File: config.mk
export PLATFORM = asap7
export DESIGN_NAME = ama_riscv_fetch_flat
export DESIGN_NICKNAME = d
export VERILOG_FILES = /design/src/rtl/ama_riscv_fetch_if.sv /design/src/rtl/ama_riscv_fetch.sv /design/src/flat_wrapper.sv
export SDC_FILE = /design/constraint.sdc
export NUM_CORES = 1
export LEC_CHECK = 0
export BUFFER_PORTS_ARGS = -buffer_cell BUFx2_ASAP7_75t_R
export CAP_MARGIN = 20
export CORE_MARGIN = 1
export CORE_UTILIZATION = 42
export CORNER = BC
export DETAILED_ROUTE_END_ITERATION = 8
export PLACE_DENSITY = 0.73
export RECOVER_POWER = 50
export SYNTH_ARGS = -nofsm -noshare
export SYNTH_HDL_FRONTEND = slang
export SYNTH_SLANG_ARGS = --single-unit
File: constraint.sdc
# times in ps, capacitances in fF
create_clock -name clk -period 270 [get_ports clk]
set_input_delay 27 -clock clk [delete_from_list [all_inputs] [get_ports clk]]
set_output_delay 27 -clock clk [all_outputs]
set_load 1 [all_outputs]
File: src/rtl/ama_riscv_fetch_if.sv
// IMEM read bus between the fetch stage (master) and the instruction memory (slave).
// The read data is valid one cycle after imem_en is sampled high.
interface ama_riscv_fetch_if #(
    parameter int IMEM_AW = 14
) ();
    logic               imem_en;
    logic [IMEM_AW-1:0] imem_addr;
    logic [31:0]        imem_rdata;

    modport master (output imem_en, output imem_addr, input imem_rdata);
    modport slave  (input imem_en, input imem_addr, output imem_rdata);
endinterface

File: src/rtl/ama_riscv_fetch.sv
// IF stage: owns the PC, issues IMEM reads and hands inst_id/pc_id to ID one cycle later.
// Inserts NOP bubbles on stall, squash and after reset; tracks deliveries and misaligned redirects.
module ama_riscv_fetch #(
    parameter logic [31:0] RESET_VEC = 32'h0000_0200,
    parameter int          IMEM_AW   = 14,
    parameter int          CNT_W     = 32
) (
    input  logic               clk,
    input  logic               rst_n,
    input  logic [1:0]         pc_sel,
    input  logic               pc_we,
    input  logic               stall_if,
    input  logic               clear_if,
    input  logic [31:0]        alu_out,
    ama_riscv_fetch_if.master  imem,
    output logic [31:0]        inst_id,
    output logic               inst_id_valid,
    output logic [31:0]        pc_id,
    output logic [31:0]        pc_id_inc4,
    output logic               fetch_misaligned,
    output logic [CNT_W-1:0]   fetch_cnt
);

    localparam logic [31:0] NOP = 32'h0000_0013;

    localparam logic [1:0] PC_SEL_INC4       = 2'd0;
    localparam logic [1:0] PC_SEL_ALU        = 2'd1;
    localparam logic [1:0] PC_SEL_START_ADDR = 2'd2;

    logic [31:0]      pc_q;
    logic             req_q;
    logic             kill_q;
    logic [31:0]      pc_id_q;
    logic             misalign_q;
    logic [CNT_W-1:0] cnt_q;

    logic             pc_upd;
    logic [31:0]      pc_next;

    function automatic logic [31:0] next_pc(input logic [1:0]  sel,
                                            input logic [31:0] pc,
                                            input logic [31:0] target);
        case (sel)
            PC_SEL_INC4:       next_pc = pc + 32'd4;
            PC_SEL_ALU:        next_pc = {target[31:2], 2'b00};
            PC_SEL_START_ADDR: next_pc = RESET_VEC;
            default:           next_pc = pc;
        endcase
    endfunction

    // Issue: a stall suppresses both the fetch and the PC update
    assign imem.imem_en   = rst_n && !stall_if;
    assign imem.imem_addr = pc_q[IMEM_AW+1:2];

    assign pc_upd  = pc_we && !stall_if;
    assign pc_next = next_pc(pc_sel, pc_q, alu_out);

    always_ff @(posedge clk or negedge rst_n) begin
        if (!rst_n) begin
            pc_q       <= RESET_VEC;
            req_q      <= 1'b0;
            kill_q     <= 1'b0;
            pc_id_q    <= RESET_VEC;
            misalign_q <= 1'b0;
            cnt_q      <= '0;
        end else begin
            req_q  <= imem.imem_en;
            kill_q <= clear_if;
            if (imem.imem_en)
                pc_id_q <= pc_q;
            // A redirect still lands when the same cycle's fetch is squashed
            if (pc_upd)
                pc_q <= pc_next;
            if (pc_upd && (pc_sel == PC_SEL_ALU) && (alu_out[1:0] != 2'b00))
                misalign_q <= 1'b1;
            if (inst_id_valid)
                cnt_q <= cnt_q + CNT_W'(1);
        end
    end

    // Delivery: response of last cycle's fetch unless it was squashed
    assign inst_id_valid    = req_q && !kill_q;
    assign inst_id          = inst_id_valid ? imem.imem_rdata : NOP;
    assign pc_id            = pc_id_q;
    assign pc_id_inc4       = pc_id_q + 32'd4;
    assign fetch_misaligned = misalign_q;
    assign fetch_cnt        = cnt_q;

endmodule
File: src/flat_wrapper.sv
// flat-port wrapper written by rule: the top's interface ports become plain ports
module ama_riscv_fetch_flat 
#(
    parameter logic [31:0] RESET_VEC = 32'h0000_0200,
    parameter int          IMEM_AW   = 14,
    parameter int          CNT_W     = 32
)
  (clk, rst_n, pc_sel, pc_we, stall_if, clear_if, alu_out, inst_id, inst_id_valid, pc_id, pc_id_inc4, fetch_misaligned, fetch_cnt, imem_imem_en, imem_imem_addr, imem_imem_rdata);
  ama_riscv_fetch_if #(.IMEM_AW(IMEM_AW)) imem_i ();
  input  logic clk;
  input  logic rst_n;
  input  logic [1:0] pc_sel;
  input  logic pc_we;
  input  logic stall_if;
  input  logic clear_if;
  input  logic [31:0] alu_out;
  output logic [31:0] inst_id;
  output logic inst_id_valid;
  output logic [31:0] pc_id;
  output logic [31:0] pc_id_inc4;
  output logic fetch_misaligned;
  output logic [CNT_W-1:0] fetch_cnt;
  output wire logic [$bits(imem_i.imem_en)-1:0] imem_imem_en;
  output wire logic [$bits(imem_i.imem_addr)-1:0] imem_imem_addr;
  input wire logic [$bits(imem_i.imem_rdata)-1:0] imem_imem_rdata;
  assign imem_imem_en = imem_i.imem_en;
  assign imem_imem_addr = imem_i.imem_addr;
  assign imem_i.imem_rdata = imem_imem_rdata;
  ama_riscv_fetch #(.RESET_VEC(RESET_VEC), .IMEM_AW(IMEM_AW), .CNT_W(CNT_W)) u_core (.clk(clk), .rst_n(rst_n), .pc_sel(pc_sel), .pc_we(pc_we), .stall_if(stall_if), .clear_if(clear_if), .alu_out(alu_out), .imem(imem_i), .inst_id(inst_id), .inst_id_valid(inst_id_valid), .pc_id(pc_id), .pc_id_inc4(pc_id_inc4), .fetch_misaligned(fetch_misaligned), .fetch_cnt(fetch_cnt));
endmodule
File: asap7_excerpts/config.mk
# Excerpt of asap7/config.mk
# The design's config.mk overrides what is set with ?=.
export DONT_USE_CELLS          = *x1p*_ASAP7* *xp*_ASAP7*
export DONT_USE_CELLS          += SDF* ICG*
export MIN_ROUTING_LAYER       ?= M2
export MIN_CLK_ROUTING_LAYER   ?= M4
export MAX_ROUTING_LAYER       ?= M7
File: asap7_excerpts/tech.lef
# Excerpt of asap7/lef/asap7_tech_1x_201209.lef
LAYER M1
  TYPE ROUTING ;
  DIRECTION VERTICAL ;
  PITCH 0.036 ;
  WIDTH 0.018 ;
END M1
LAYER M2
  TYPE ROUTING ;
  DIRECTION HORIZONTAL ;
  WIDTH 0.018 ;
  PITCH 0.045 0.036 ;
END M2
LAYER M3
  TYPE ROUTING ;
  DIRECTION VERTICAL ;
  PITCH 0.036 ;
  WIDTH 0.018 ;
END M3
LAYER M4
  TYPE ROUTING ;
  DIRECTION HORIZONTAL ;
  PITCH 0.048 ;
  WIDTH 0.024 ;
END M4
LAYER M5
  TYPE ROUTING ;
  DIRECTION VERTICAL ;
  PITCH 0.048 ;
  WIDTH 0.024 ;
END M5
LAYER M6
  TYPE ROUTING ;
  DIRECTION HORIZONTAL ;
  PITCH 0.064 ;
  WIDTH 0.032 ;
END M6
LAYER M7
  TYPE ROUTING ;
  DIRECTION VERTICAL ;
  PITCH 0.064 ;
  WIDTH 0.032 ;
  TYPE ROUTING ;
  DIRECTION VERTICAL ;
END M7
# Excerpt of asap7/lef/asap7sc7p5t_28_R_1x_220121a.lef
SITE asap7sc7p5t
  CLASS CORE ;
  SIZE 0.054 BY 0.270 ;
END asap7sc7p5t
File: asap7_excerpts/setRC.tcl
# Excerpt of asap7/setRC.tcl
# Resistance in kohm and capacitance in fF, per um of wire. Final timing uses extracted values instead.
set_layer_rc -layer M2 -resistance 4.62311E-02 -capacitance 1.84542E-01
set_layer_rc -layer M3 -resistance 3.63251E-02 -capacitance 1.53955E-01
set_layer_rc -layer M4 -resistance 2.03083E-02 -capacitance 1.89434E-01
set_layer_rc -layer M5 -resistance 1.93005E-02 -capacitance 1.71593E-01
set_layer_rc -layer M6 -resistance 1.18619E-02 -capacitance 1.76146E-01
set_layer_rc -layer M7 -resistance 1.25311E-02 -capacitance 1.47030E-01
set_wire_rc -signal -resistance 3.23151E-02 -capacitance 1.73323E-01
set_wire_rc -clock -resistance 5.13971E-02 -capacitance 1.44549E-01
File: asap7_excerpts/cells.lib
/* Excerpt of the cell library that the flow read, with its values unchanged. Cells: for some kinds
   of gate, the type with the most instances after synthesis of run 1. It also covers part of the
   worst setup path after layout of run 1. Delay tables are given for some arcs of that path. Where
   several tables fit an arc's edges, the slowest sets its delay; tables that set no delay on this
   path are left out. Units and nominal conditions, the same in each file, are given once. Other
   cells, attributes and tables are omitted. */
/* asap7/lib/NLDM/asap7sc7p5t_AO_RVT_FF_nldm_211120.lib.gz */
library (asap7sc7p5t_AO_RVT_FF_nldm_211120) {
  delay_model : table_lookup;
  capacitive_load_unit (1,ff);
  leakage_power_unit : "1pW";
  time_unit : "1ps";
  voltage_unit : "1V";
  input_threshold_pct_fall : 50;
  input_threshold_pct_rise : 50;
  nom_temperature : 0;
  nom_voltage : 0.77;
  output_threshold_pct_fall : 50;
  output_threshold_pct_rise : 50;
  slew_lower_threshold_pct_fall : 10;
  slew_lower_threshold_pct_rise : 10;
  slew_upper_threshold_pct_fall : 90;
  slew_upper_threshold_pct_rise : 90;
  operating_conditions (PVT_0P77V_0C) {
    process : 1;
    temperature : 0;
    voltage : 0.77;
  }
  cell (AO21x1_ASAP7_75t_R) {
    area : 0.08748;
    leakage_power () {
      value : 82.0151;
    }
    pin (Y) {
      direction : output;
      function : "(A1 * A2) + (B)";
      max_capacitance : 46.08;
    }
    pin (A1) {
      direction : input;
      capacitance : 0.620008;
    }
    pin (A2) {
      direction : input;
      capacitance : 0.634173;
    }
    pin (B) {
      direction : input;
      capacitance : 0.634463;
    }
  }
}
/* asap7/lib/NLDM/asap7sc7p5t_INVBUF_RVT_FF_nldm_220122.lib.gz */
library (asap7sc7p5t_INVBUF_RVT_FF_nldm_211120) {
  lu_table_template (delay_template_7x7_x1) {
    variable_1 : input_net_transition;
    variable_2 : total_output_net_capacitance;
  }
  cell (BUFx2_ASAP7_75t_R) {
    area : 0.0729;
    leakage_power () {
      value : 86.9786;
    }
    pin (Y) {
      direction : output;
      function : "A";
      max_capacitance : 92.16;
    }
    pin (A) {
      direction : input;
      capacitance : 0.577042;
    }
  }
  cell (BUFx3_ASAP7_75t_R) {
    area : 0.08748;
    pin (Y) {
      direction : output;
      function : "A";
      max_capacitance : 92.16;
      timing () {
        related_pin : "A";
        timing_sense : positive_unate;
        timing_type : combinational;
        cell_fall (delay_template_7x7_x1) {
          index_1 ("5, 10, 20, 40, 80, 160, 320");
          index_2 ("1.44, 2.88, 5.76, 11.52, 23.04, 46.08, 92.16");
          values ( \
            "12.1753, 13.7857, 16.5021, 21.2998, 30.376, 48.2728, 83.9723", \
            "13.7892, 15.4008, 18.1104, 22.91, 31.9999, 49.9048, 85.5989", \
            "16.8735, 18.4813, 21.196, 26.0084, 35.091, 52.977, 88.6855", \
            "21.4569, 23.1935, 26.0286, 30.9357, 40.0614, 57.9568, 93.6266", \
            "27.9178, 29.7985, 32.795, 37.8172, 47.0131, 64.9496, 100.498", \
            "36.7644, 38.8452, 42.1467, 47.4446, 56.6964, 74.5096, 110.114", \
            "49.6091, 51.953, 55.6697, 61.3955, 71.0156, 88.8578, 124.479" \
          );
        }
      }
    }
    pin (A) {
      direction : input;
      capacitance : 0.693513;
    }
  }
  cell (INVx1_ASAP7_75t_R) {
    area : 0.04374;
    leakage_power () {
      value : 32.6162;
    }
    pin (Y) {
      direction : output;
      function : "!A";
      max_capacitance : 46.08;
    }
    pin (A) {
      direction : input;
      capacitance : 0.683716;
    }
  }
}
/* asap7/lib/NLDM/asap7sc7p5t_SIMPLE_RVT_FF_nldm_211120.lib.gz */
library (asap7sc7p5t_SIMPLE_RVT_FF_nldm_250407) {
  lu_table_template (delay_template_7x7) {
    variable_1 : input_net_transition;
    variable_2 : total_output_net_capacitance;
  }
  cell (XNOR2x1_ASAP7_75t_R) {
    area : 0.17496;
    pin (Y) {
      direction : output;
      function : "(A * B) + (!A * !B)";
      max_capacitance : 46.08;
      timing () {
        related_pin : "B";
        timing_sense : positive_unate;
        timing_type : combinational;
        when : "A";
        cell_fall (delay_template_7x7) {
          index_1 ("5, 10, 20, 40, 80, 160, 320");
          index_2 ("0.72, 1.44, 2.88, 5.76, 11.52, 23.04, 46.08");
          values ( \
            "12.7984, 14.541, 17.7088, 23.6464, 35.2547, 58.2376, 104.11", \
            "14.4769, 16.2106, 19.374, 25.3237, 36.9455, 59.9355, 105.808", \
            "17.4439, 19.1772, 22.3421, 28.3124, 39.9252, 62.9411, 108.824", \
            "21.6984, 23.4853, 26.6843, 32.6886, 44.311, 67.3414, 113.256", \
            "27.6138, 29.4802, 32.7527, 38.7506, 50.395, 73.4259, 119.31", \
            "35.854, 37.8868, 41.3263, 47.4095, 58.9865, 81.9792, 127.911", \
            "47.7367, 50.0179, 53.7534, 59.998, 71.5407, 94.4728, 140.307" \
          );
        }
      }
    }
    pin (A) {
      direction : input;
      capacitance : 1.68122;
    }
    pin (B) {
      direction : input;
      capacitance : 1.69924;
    }
  }
}
/* asap7/lib/NLDM/asap7sc7p5t_SEQ_RVT_FF_nldm_220123.lib */
library (asap7sc7p5t_SEQ_RVT_FF_nldm_220123) {
  cell (DFFASRHQNx1_ASAP7_75t_R) {
    area : 0.37908;
    leakage_power () {
      value : 190.671;
    }
    pin (QN) {
      direction : output;
      function : "IQN";
      max_capacitance : 46.08;
    }
    pin (CLK) {
      direction : input;
      capacitance : 0.503152;
    }
    pin (D) {
      direction : input;
      capacitance : 0.623429;
    }
    pin (RESETN) {
      direction : input;
      capacitance : 0.802909;
    }
    pin (SETN) {
      direction : input;
      capacitance : 1.16446;
    }
    ff (IQN,IQNN) {
      clear : "!SETN";
      clocked_on : "CLK";
      next_state : "!D";
      preset : "!RESETN";
    }
  }
}
# Word level (Yosys, flattened, before mapping)

Cells that the tools add are included.

$add $sub $neg: 3
Equality and inequality tests: 2
Multiplexer cells: 2
Reduce and logical (&&, ||, !) cells: 11

Operator list:

| operator              | number |
|---|---|
| $pmux 32 s3           | 1 |
| $add 32x3->32 const B | 2 |
| $add 32x1->32 const B | 1 |
| $mux 32               | 1 |
| $logic_and 1x1->1     | 5 |
| $reduce_bool 3->1     | 1 |
| $eq 2x1->1 const B    | 1 |
| $eq 2x2->1 const B    | 1 |
| $logic_not 1->1       | 2 |
| $logic_not 2->1       | 1 |
| $reduce_and 2->1      | 1 |
| $reduce_bool 2->1     | 1 |

Register bits: 99
Logic and storage cells: 24

# Longest topological paths before layout

Gate-level depths: netlist of run 1.

Depth in word-level cells: 4
Gate-level depth with buffers: 8

# Least setup slack after synthesis of run 1

OpenSTA, ideal clock, no wires.

Path kind: flip-flop to output port
Start point: register u_core.pc_id_q[2], in the netlist u_core.pc_id[2]
End point: output pc_id_inc4[26]
Arrival time: 234.6 ps
Required time: 243.0 ps
Path slack: 8.4 ps
Stages on the path, launching flop included: 7
Buffers on the path: 1
Cells stage by stage: DFFASRHQNx1 -> OR5x1 -> OR5x1 -> OR4x1 -> BUFx3 -> OR5x1 -> XNOR2x1

Word-level cells in the longest chain between the ends: 1

Ends and longest elaborated chain:

| what                   | RTL line              | source |
|---|---|---|
| start, declared        | ama_riscv_fetch.sv:33 | `logic [31:0] pc_id_q;` |
| start signal, assigned | ama_riscv_fetch.sv:70 | `pc_id_q <= pc_q;` |
| $add 32x3->32          | ama_riscv_fetch.sv:85 | `assign pc_id_inc4 = pc_id_q + 32'd4;` |
| end, declared          | flat_wrapper.sv:20    | `output logic [31:0] pc_id_inc4;` |

Every way passes these cells.

# Worst setup path in the final report of run 1

Start point: register u_core.pc_id_q[6], in the netlist u_core.pc_id[6]
End point: output pc_id_inc4[26]

Same word-level chain as after synthesis.

# Cells and area after synthesis of run 1, for the excerpt's cell types

Cells by type:

| library cell                  | number | area of all instances (µm²) |
|---|---|---|
| INVx1                         | 106    | 4.636 |
| DFFASRHQNx1                   | 95     | 36.013 |
| AO21x1                        | 55     | 4.811 |
| BUFx2                         | 54     | 3.937 |
| XNOR2x1                       | 3      | 0.525 |
| BUFx3                         | 1      | 0.087 |
| types not in the excerpt (24) | 338    | 37.310 |
| total                         | 652    | 87.320 |

# Cell delays on the worst setup path of the routed design of run 1

Extracted parasitics: loads include the wires, and delays are computed at the effective capacitance, not at the whole load.

Path kind: flip-flop to output port
Launch clock arrival: 48.3 ps

Arc by arc:

| library cell | timing arc | transitions | wire delay to the input (ps) | slew at the input (ps) | load (fF) | arc delay (ps) | output arrival (ps) |
|---|---|---|---|---|---|---|---|
| DFFASRHQNx1  | CLK->QN    | rise->fall  | 0.0                          | 20.3                   | 1.42      | 44.7           | 93.0 |
| OR5x1        | E->Y       | fall->fall  | 0.1                          | 18.9                   | 2.22      | 39.5           | 132.5 |
| OR5x1        | C->Y       | fall->fall  | 0.4                          | 19.9                   | 2.53      | 39.4           | 172.3 |
| OR4x1        | C->Y       | fall->fall  | 0.3                          | 21.5                   | 1.47      | 30.8           | 203.4 |
| BUFx6f       | A->Y       | fall->fall  | 0.1                          | 14.3                   | 6.69      | 16.2           | 219.8 |
| OR5x1        | E->Y       | fall->fall  | 1.3                          | 10.7                   | 1.89      | 37.1           | 258.2 |
| XNOR2x1      | B->Y       | fall->fall  | 0.2                          | 18.7                   | 0.87      | 17.4           | 275.8 |
| BUFx3        | A->Y       | fall->fall  | 0.1                          | 10.4                   | 1.27      | 13.7           | 289.6 |

Arrival time: 289.7 ps
Required time: 243.0 ps
Path slack: -46.7 ps

==> results of run 1 <==
[synth_stat cells (all sizes together)]
library cell,instances
OR4,28
OA21,42
NOR2,13
OAI21,13
OR2,13
AND5,1
OR5,20
XOR2,2
AND2,17
AO222,6
AOI21,8
OA211,4
NAND2,13
AO21,55
BUF,55
INV,106
OR3,42
TIEHI,1
AND3,35
AOI22,2
AO22,8
TIELO,1
XNOR2,48
AND4,4
AO221,11
AO32,7
NOR3,2
DFFASRHQN,95
[stage by stage]
stage	worst slack [ps]	area, um^2
6_report	-46.7	113
3_5_place_dp	3.01	109
4_1_cts	-50.8	112
5_1_grt	-55.6	113
3_3_place_gp	5.81	109
2_1_floorplan	8.38	91.6
[kinds of logic (layout without fill, tap and decap cells)]
kind of cell | count (synthesis) | in the layout | share of synthesized area
compound gates | 156 | 156 | 0.193
xor+xnor | 50 | 50 | 0.0923
buf+inv | 161 | 392 | 0.0992
flops | 95 | 95 | 0.412
other cells | 2 | 99 | 0.00100
simple gates | 188 | 188 | 0.202
[sequential cells by signal, summed over array words and instances, names as in the netlist]
name	cells
u_core.fetch_cnt	32
u_core.pc_id	30
u_core.pc_q	30
u_core.fetch_misaligned	1
u_core.kill_q	1
u_core.req_q	1
[worst max path at each step]
stage | end | slack, ps | cells past startpoint
after floorplan | pc_id_inc4[26] | 8 | 6
after global placement | pc_id_inc4[26] | 6 | 7
after detailed placement | pc_id_inc4[26] | 3 | 7
after CTS | pc_id_inc4[26] | -51 | 7
after global routing | pc_id_inc4[26] | -56 | 7
final | pc_id_inc4[26] | -47 | 7
[power by group]
part,switching (mW),leakage [nW],internal (mW)
Combinational,0.307,48.3,0.384
Clock,0.186,1.58,0.162
Sequential,0.0922,10.8,0.534
[tightest hold or removal path: cells and delay by family]
family | cells | cell delay (ps)
AO/OA/AOI/OAI | 1 | 17
buffers and inverters | 2 | 22
[layer usage]
layer / share of wire / wire [um] / up-vias
M5: 0.035 / 77 / 0
M3: 0.48 / 1040 / 557
M6: 0 / 0 / 0
M1: - / - / 2772
M4: 0.13 / 295 / 85
M2: 0.35 / 774 / 3973
M7: 0 / 0 / -
[repair_timing]
action,CTS,global route
setup buffers,5,5
endpoints found under the setup margin,18,21
pin swaps,14,14
hold buffers,15,6
endpoints found under the hold margin,13,6
resized for setup,18,2
[area by class of cell]
type	instances	area, um^2
Clock buffer	12	1.62
Clock inverter	3	0.277
Fill cell	1113	92.3
Inverter	106	4.64
Multi-Input combinational cell	394	42.6
Sequential cell	95	36.0
Tap cell	106	3.09
Tie cell	99	4.33
Timing Repair Buffer	271	20.7
[layout by cell type, fill, tap and decap left out, types with 3 or more instances in the layout]
cell,Yosys,final
XNOR2x2,45,45
AND2x2,17,17
AO22x1,8,8
OR2x2,13,13
AO32x1,7,7
OR5x1,20,20
BUFx6f,0,3
BUFx3,1,50
OR3x1,42,42
BUFx12,0,3
OR4x1,28,28
AND3x1,35,35
INVx1,106,106
AND4x1,4,4
XNOR2x1,3,3
DFFASRHQNx1,95,95
AO222x2,6,6
TIELOx1,1,4
BUFx4,0,9
AO21x1,55,55
TIEHIx1,1,95
NOR2x1,13,13
BUFx2,54,217
NAND2x1,13,13
AO221x1,11,11
AOI21x1,8,8
OA211x2,4,4
OA21x2,42,42
OAI21x1,13,13
==> impl_metrics.tcl, run 1 <==
set metrics [dict create \
    status "finished, violations left" \
    violations "negative setup slack" \
    slew_viol_final 0 \
    rows 53 \
    hold_viol_final 0 \
    h-tree-depth 3 \
    die_x_um 16.4 \
    first_pass_iters 4 \
    viasPerCell 6.80 \
    crit_path_start_kind "flop" \
    ys_seq_area_frac 0.412 \
    hp-start "alu_out[8]" \
    worst_slack_ps -46.7 \
    worstMarginPinSlew_ps 273 \
    syn_area_um2 87.3 \
    track_usage 0.0950 \
    cts_root_buffer "BUFx4" \
    power_density_nw_per_um2 14700 \
    crit_family "simple AND/OR/NAND/NOR gates" \
    final-setup-viol-count 18 \
    synth_top_area_cell "DFFASRHQNx1" \
    cts_sinks 95 \
    m4_usage 0.0322 \
    maxCapViolations 0 \
    placedCellCount 1041 \
    ir_drop_uv 3570 \
    relSlewSlack 0.146 \
    yosys_warnings 1 \
    critical_path_buf_inv_count 2 \
    routedWlPerCell_um 2.02 \
    wirelength_mm 2.19 \
    critPathMostFrequentCell "OR5x1" \
    ant_nets 0 \
    core_um2 206 \
    synth_area_leaders "DFFASRHQNx1 41%, XNOR2x2 8.3%, AO21x1 5.5%" \
    min_period_ps 317 \
    endpoint_kind "output port" \
    cpPeakStageDelay_ps 45 \
    diodes 0 \
    final_cells 1086 \
    fin_crit_sh 1.17 \
    grt_use_m2 0.220 \
    synth_top_area_frac 0.412 \
    synthCells 652 \
    grt_pass1_vias 6626 \
    path_class "flop to output port" \
    dp_hpwl_mm 1.69 \
    cts.clk_slew.worst_paths_ps 23 \
    finalClockSkew_ps 5.35 \
    tns_ps -616 \
    dieArea_um2 270 \
    arrival_ps 290 \
    startpoint "u_core.pc_id[6]" \
    grt_busiest_layer "M2" \
    synth_cell_types 30 \
    place_congestion 0.570 \
    critPathSlowestCell "DFFASRHQNx1" \
    reg2reg_slack_ps 18 \
    start_util 0.425 \
    boundaryPins 216 \
    path_cells "OR5x1, OR5x1, OR4x1, BUFx6f, OR5x1, XNOR2x1, BUFx3" \
    p_leak_nw 60.7 \
    hold_slack_ps 2.03 \
    critPathRequiredTime_ps 243 \
    io_buffers 211 \
    cts_buffer_depth 2 \
    final_nets 1047 \
    syn2layout_area_growth_pct 29.7 \
    reg2reg_from "u_core.fetch_cnt[8]" \
    total_power_mw 1.67 \
    cts_tree "built" \
    grt-ovfl-total 0 \
    grt_max_degree 88 \
    drive_gt1_frac 0.423 \
    grt_pass1_wl_mm 3.30 \
    gr-usage-m3 0.189 \
    cts_made_buffers 9 \
    worstPathMaxFanout 6 \
    drtIter0Drc 266 \
    r2r_cells 6 \
    synth_seq_cells 95 \
    syn_avg_cell_area_um2 0.134 \
    holdPathStages 3 \
    min_to "u_core.pc_q[8]" \
    rsz0062_at_grt "yes" \
    fmax_ghz 3.16 \
    vias 7387 \
    fp.dieH_um 16.4 \
    post-route-util 0.551 \
    hold_path.class "primary input to flop" \
    drc_errors 0 \
    reg2reg_to "u_core.fetch_cnt[27]" \
    insertion_delay_ps 51 \
]
Note: power is estimated with default switching activity, not from simulation.
==> inputs of run 2 (changes only) <==
Settings changed: SKIP_LAST_GASP set to 1.
==> run 2 against run 1 <==
  * The run still ends with negative setup slack unresolved
  * Count of clock-buffer cells in the layout stayed put
  * Clock skew hardly changed
  * Sequential share of layout area hardly changed
  * First-iteration DRC count is 1.9% lower
  * Cell count stayed put
==> impl_metrics.tcl, run 2 (synthesis gave the netlist of run 1 again) <==
set metrics [dict create \
    ant_nets 0 \
    multi_input_area_um2 42.6 \
    worstMarginPinSlew_ps 291 \
    maxCapViolations 0 \
    hold_viol_final 0 \
    drive_gt1_frac 0.423 \
    pre_cts_ws_ps 3.01 \
    wirelength_mm 2.19 \
    fin_area_um2 113 \
    min_period_ps 316 \
    grt_pass1_wl_mm 3.30 \
    p_comb_frac 0.414 \
    critPathSlowestCell "DFFASRHQNx1" \
    path_class "flop to output port" \
    boundaryPins 216 \
    pwr-share-clk 0.209 \
    critical_path_buf_inv_count 2 \
    worstPathMaxFanout 6 \
    cts_tree "built" \
    final_cell_mix "223 x BUFx2, 106 x INVx1, 95 x DFFASRHQNx1, 95 x TIEHIx1, 55 x AO21x1" \
    grt_max_degree 88 \
    first_pass_iters 4 \
    p_leak_nw 60.5 \
    hold_path.class "primary input to flop" \
    arrival_ps 289 \
    critPathRequiredTime_ps 243 \
    seq_power_share 0.377 \
    dpl_cell_area_um2 109 \
    h-tree-depth 3 \
    track_usage 0.0950 \
    violations "negative setup slack" \
    cts_sinks 95 \
    tns_ps -620 \
    cts.clk_slew.worst_paths_ps 20 \
    final_common_cell "BUFx2" \
    rows 53 \
    crit_family "simple AND/OR/NAND/NOR gates" \
    die_x_um 16.4 \
    wl_m3_mm 1.04 \
    syn2layout_area_growth_pct 29.6 \
    cpPeakStageDelay_ps 45 \
    post-route-util 0.551 \
    insertion_delay_ps 51 \
    largest_reg_flops 32 \
    start_util 0.425 \
    worst_slack_ps -46.5 \
    core_um2 206 \
    routedWlPerCell_um 2.01 \
    status "finished, violations left" \
    endpoint_kind "output port" \
    final-setup-viol-count 18 \
    fmax_ghz 3.16 \
    relSlewSlack 0.0909 \
    ir_drop_uv 3550 \
    fin_crit_sh 1.17 \
    rsz0062_at_grt "yes" \
    regArea_um2 36.0 \
    wl_m2_um 760 \
    switching_share 0.351 \
    dp_hpwl_mm 1.69 \
    power_density_nw_per_um2 14700 \
    dieArea_um2 270 \
    crit_path_start_kind "flop" \
    finalClockSkew_ps 5.39 \
    total_power_mw 1.66 \
    power_switching_mw 0.583 \
    diodes 0 \
    slew_viol_final 0 \
    fp.dieH_um 16.4 \
    cts_root_buffer "BUFx4" \
    intPower_mw 1.08 \
    viasPerCell 6.80 \
    m4_length_um 307 \
    cts_buffer_depth 2 \
    drtIter0Drc 261 \
    grt_pass1_vias 6615 \
    drc_errors 0 \
    vias 7390 \
    place_congestion 0.570 \
    path_cells "OR5x1, OR5x1, OR4x1, BUFx6f, OR5x1, XNOR2x1, BUFx3" \
    cts_made_buffers 9 \
    grt-ovfl-total 0 \
    io_buffers 211 \
    fillers 1119 \
    final_nets 1047 \
    critPathMostFrequentCell "OR5x1" \
]
## run 2: changes by cell type in the layout (fill, tap and decap cells not counted)
cell   before  now
BUFx2     217  223
BUFx3      50   44
## run 2: per-stage QoR
stage | hold slack [ps] | cells
after global placement | 28.2 | 1041
final | 2.40 | 1086
after CTS | 0.0400 | 1075
after detailed placement | 28.2 | 1041
after global routing | 0.210 | 1086
after floorplan | 1.21 | 749
## run 2: path summary, 6_finish.rpt
check,startpoint,endpoint,slack (ps),depth (start not counted)
worst max-delay path,u_core.pc_id[6],pc_id_inc4[26],-46,7
worst min-delay path,alu_out[5],u_core.pc_q[5],2,3
worst max register to register,u_core.fetch_cnt[8],u_core.fetch_cnt[27],17,6
worst min register to register,u_core.pc_q[29],u_core.pc_q[29],43,1
max in group asynchronous,rst_n,u_core.pc_id[9],108,3
min in group asynchronous,rst_n,u_core.fetch_cnt[15],25,3
## run 2: power groups by stage
stage / combinational (mW) / clock, mW / sequential [mW]
final: 0.688 / 0.347 / 0.626
after global routing: 0.721 / 0.366 / 0.633
after CTS: 0.686 / 0.350 / 0.624
after detailed placement: 0.675 / 0 / 0.637
after global placement: 0.672 / 0 / 0.636
after floorplan: 0.453 / 0 / 0.630
## run 2: what timing repair did
item                                    4_1_cts  5_1_grt
hold endpoints to repair                     13        6
hold buffers                                 15        6
endpoints found under the setup margin       18       21
gates resized for setup                       9        5
setup buffers                                 5        5
pin swaps                                    13       16
## run 2: metal layers
layer | vias up | part of all wire | track usage
M7 | - | 0 | 0
M6 | 0 | 0 | 0
M5 | 0 | 0.036 | 0.0244
M4 | 88 | 0.14 | 0.0322
M3 | 579 | 0.48 | 0.189
M2 | 3951 | 0.35 | 0.221
M1 | 2772 | - | -
## run 2: cell type report
| class | count | share of cell area |
|---|---|---|
| Clock buffer | 12 | 0.0143 |
| Clock inverter | 3 | 0.00245 |
| Inverter | 106 | 0.0410 |
| Multi-Input combinational cell | 394 | 0.376 |
| Sequential cell | 95 | 0.318 |
| Tap cell | 106 | 0.0273 |
| Tie cell | 99 | 0.0383 |
| Timing Repair Buffer | 271 | 0.183 |
## run 2: worst register-to-register path, stage delays in order, from the launching register on
cell and delay, ps:
DFFASRHQNx1 53, OR3x1 28, OR4x1 42, OR5x1 50, BUFx3 24, OR3x1 22, XNOR2x2 21
==> inputs of run 3 (changes only) <==
Settings changed: CORE_MARGIN 1 to 1.2.
==> run 3 against run 2 <==
  * The run still ends with negative setup slack unresolved
  * Flip-flop and latch count unchanged
  * Design area up 0.81%
  * Via count increased by 1.6%
  * Cell count grew 0.74%
  * Fmax fell by 1.7%
  * Critical path depth unchanged
  * Count of clock-buffer cells in the layout down 3
  * Worst setup slack worse by 5.5 ps
  * Non-clock buffer count increased by 9
  * Utilization up 1.5 points
  * Clock skew grew 0.20 ps
  * Register-to-register slack improved by 7 ps
==> impl_metrics.tcl, run 3 (synthesis gave the netlist of run 1 again) <==
set metrics [dict create \
    grt-ovfl-total 0 \
    tns_ps -730 \
    wl_m2_um 815 \
    dp_hpwl_mm 1.75 \
    fp.dieH_um 16.8 \
    pre_cts_ws_ps 0.852 \
    io_buffers 211 \
    insertion_delay_ps 53 \
    min_period_ps 322 \
    finalClockSkew_ps 5.59 \
    rsz0062_at_grt "yes" \
    first_pass_iters 4 \
    critPathRequiredTime_ps 243 \
    path_class "flop to output port" \
    cts_buffer_depth 2 \
    drtIter0Drc 224 \
    crit_family "simple AND/OR/NAND/NOR gates" \
    cts_made_buffers 9 \
    maxCapViolations 0 \
    slew_viol_final 0 \
    dieArea_um2 283 \
    final_cell_mix "224 x BUFx2, 106 x INVx1, 95 x DFFASRHQNx1, 95 x TIEHIx1, 55 x AO21x1" \
    holdPathStages 4 \
    wl_m3_mm 1.06 \
    rows 52 \
    critPathSlowestCell "DFFASRHQNx1" \
    worstMarginPinSlew_ps 224 \
    total_power_mw 1.64 \
    critical_path_buf_inv_count 2 \
    cts_root_buffer "BUFx4" \
    worstPathMaxFanout 4 \
    fmax_ghz 3.11 \
    place_congestion 0.552 \
    core_um2 202 \
    routedWlPerCell_um 2.08 \
    r2r_cells 6 \
    die_x_um 16.8 \
    hold_path.class "primary input to flop" \
    power_density_nw_per_um2 14400 \
    syn2layout_area_growth_pct 30.7 \
    grt_pass1_wl_mm 3.50 \
    post-route-util 0.566 \
    path_cells "OR5x1, OR5x1, OR4x1, BUFx3, OR4x1, XNOR2x2, BUFx2" \
    worst_slack_ps -51.9 \
    vias 7507 \
    start_util 0.433 \
    ant_nets 0 \
    final_common_cell "BUFx2" \
    crit_path_start_kind "flop" \
    final_nets 1056 \
    p_leak_nw 60.8 \
    boundaryPins 216 \
    status "finished, violations left" \
    final-setup-viol-count 18 \
    cts.clk_slew.worst_paths_ps 24 \
    relSlewSlack 0.299 \
    arrival_ps 295 \
    diodes 0 \
    cts_tree "built" \
    endpoint_kind "output port" \
    drive_gt1_frac 0.431 \
    placedCellCount 1040 \
    grt_pass1_vias 6923 \
    grt_max_degree 76 \
    cts_sinks 95 \
    fillers 1154 \
    drc_errors 0 \
    cpPeakStageDelay_ps 46 \
    ir_drop_uv 3680 \
    path_depth 7 \
    wirelength_mm 2.28 \
    hold_viol_final 0 \
    m4_length_um 308 \
    h-tree-depth 3 \
    track_usage 0.0959 \
    fin_crit_sh 1.19 \
    final_cells 1094 \
    largest_reg_flops 32 \
    violations "negative setup slack" \
    viasPerCell 6.86 \
]
## run 3: changes by cell type in the layout (fill, tap and decap cells not counted)
cell / change
BUFx12: -3
INVx5: +3
BUFx4f: -1
INVx4: -1
CKINVDCx6p67: +2
OR5x1: -1
BUFx6f: -1
OR5x2: +1
NOR2x2: +1
BUFx3: +10
NOR2x1: -1
BUFx2: +1
## run 3: final cells by class
cell class,count,area [um^2],area share
multi-input combinational,394,42.6,0.374
sequential,95,36.0,0.316
timing repair buffer,280,21.3,0.187
inverter,106,4.64,0.0406
tie,99,4.33,0.0380
tap,104,3.03,0.0266
clock inverter,7,1.20,0.0105
clock buffer,9,0.919,0.00805
## run 3: timing repair
action / CTS / global route
setup buffers: 6 / 5
endpoints found under the hold margin: 37 / 0
pin swaps: 21 / 9
endpoints found under the setup margin: 18 / 21
hold buffers: 27 / 0
gates resized for setup: 15 / 5
## run 3: final timing paths
path | start | to | slack [ps]
min in group asynchronous | rst_n | u_core.fetch_cnt[10] | 18
max reg2reg | u_core.fetch_cnt[1] | u_core.fetch_cnt[24] | 25
min reg2reg | u_core.pc_q[29] | u_core.pc_q[29] | 43
max | u_core.pc_id[6] | pc_id_inc4[25] | -52
min | alu_out[22] | u_core.pc_q[22] | 3
max in group asynchronous | rst_n | u_core.pc_q[9] | 127
## run 3: routing by layer
| layer | vias up | track usage | part of all wire |
|---|---|---|---|
| M1 | 2789 | - | - |
| M2 | 4046 | 0.210 | 0.36 |
| M3 | 581 | 0.193 | 0.47 |
| M4 | 91 | 0.0349 | 0.14 |
| M5 | 0 | 0.0306 | 0.039 |
| M6 | 0 | 0 | 0 |
| M7 | - | 0 | 0 |
## run 3: power by group
group / switching [mW] / leakage [nW] / internal (mW) / total, mW
combinational: 0.311 / 48.7 / 0.389 / 0.700
sequential: 0.0916 / 10.8 / 0.533 / 0.625
clock: 0.215 / 1.31 / 0.105 / 0.319
total: 0.617 / 60.8 / 1.03 / 1.64
## run 3: metrics by stage
step                      hold slack (ps)  cell area [um^2]
after CTS                            1.37               114
after global routing               0.0952               114
after detailed placement             28.2               109
after global placement               28.2               109
final                                3.42               114
after floorplan                      1.21              91.6
## run 3: worst reg2reg max path, delay by kind of cell, from the launching register on
family                 cells  stage delay, ps
flip-flops                 1              54
AND/OR/NAND/NOR            4             140
buffers and inverters      1              21
XOR/XNOR                   1              22
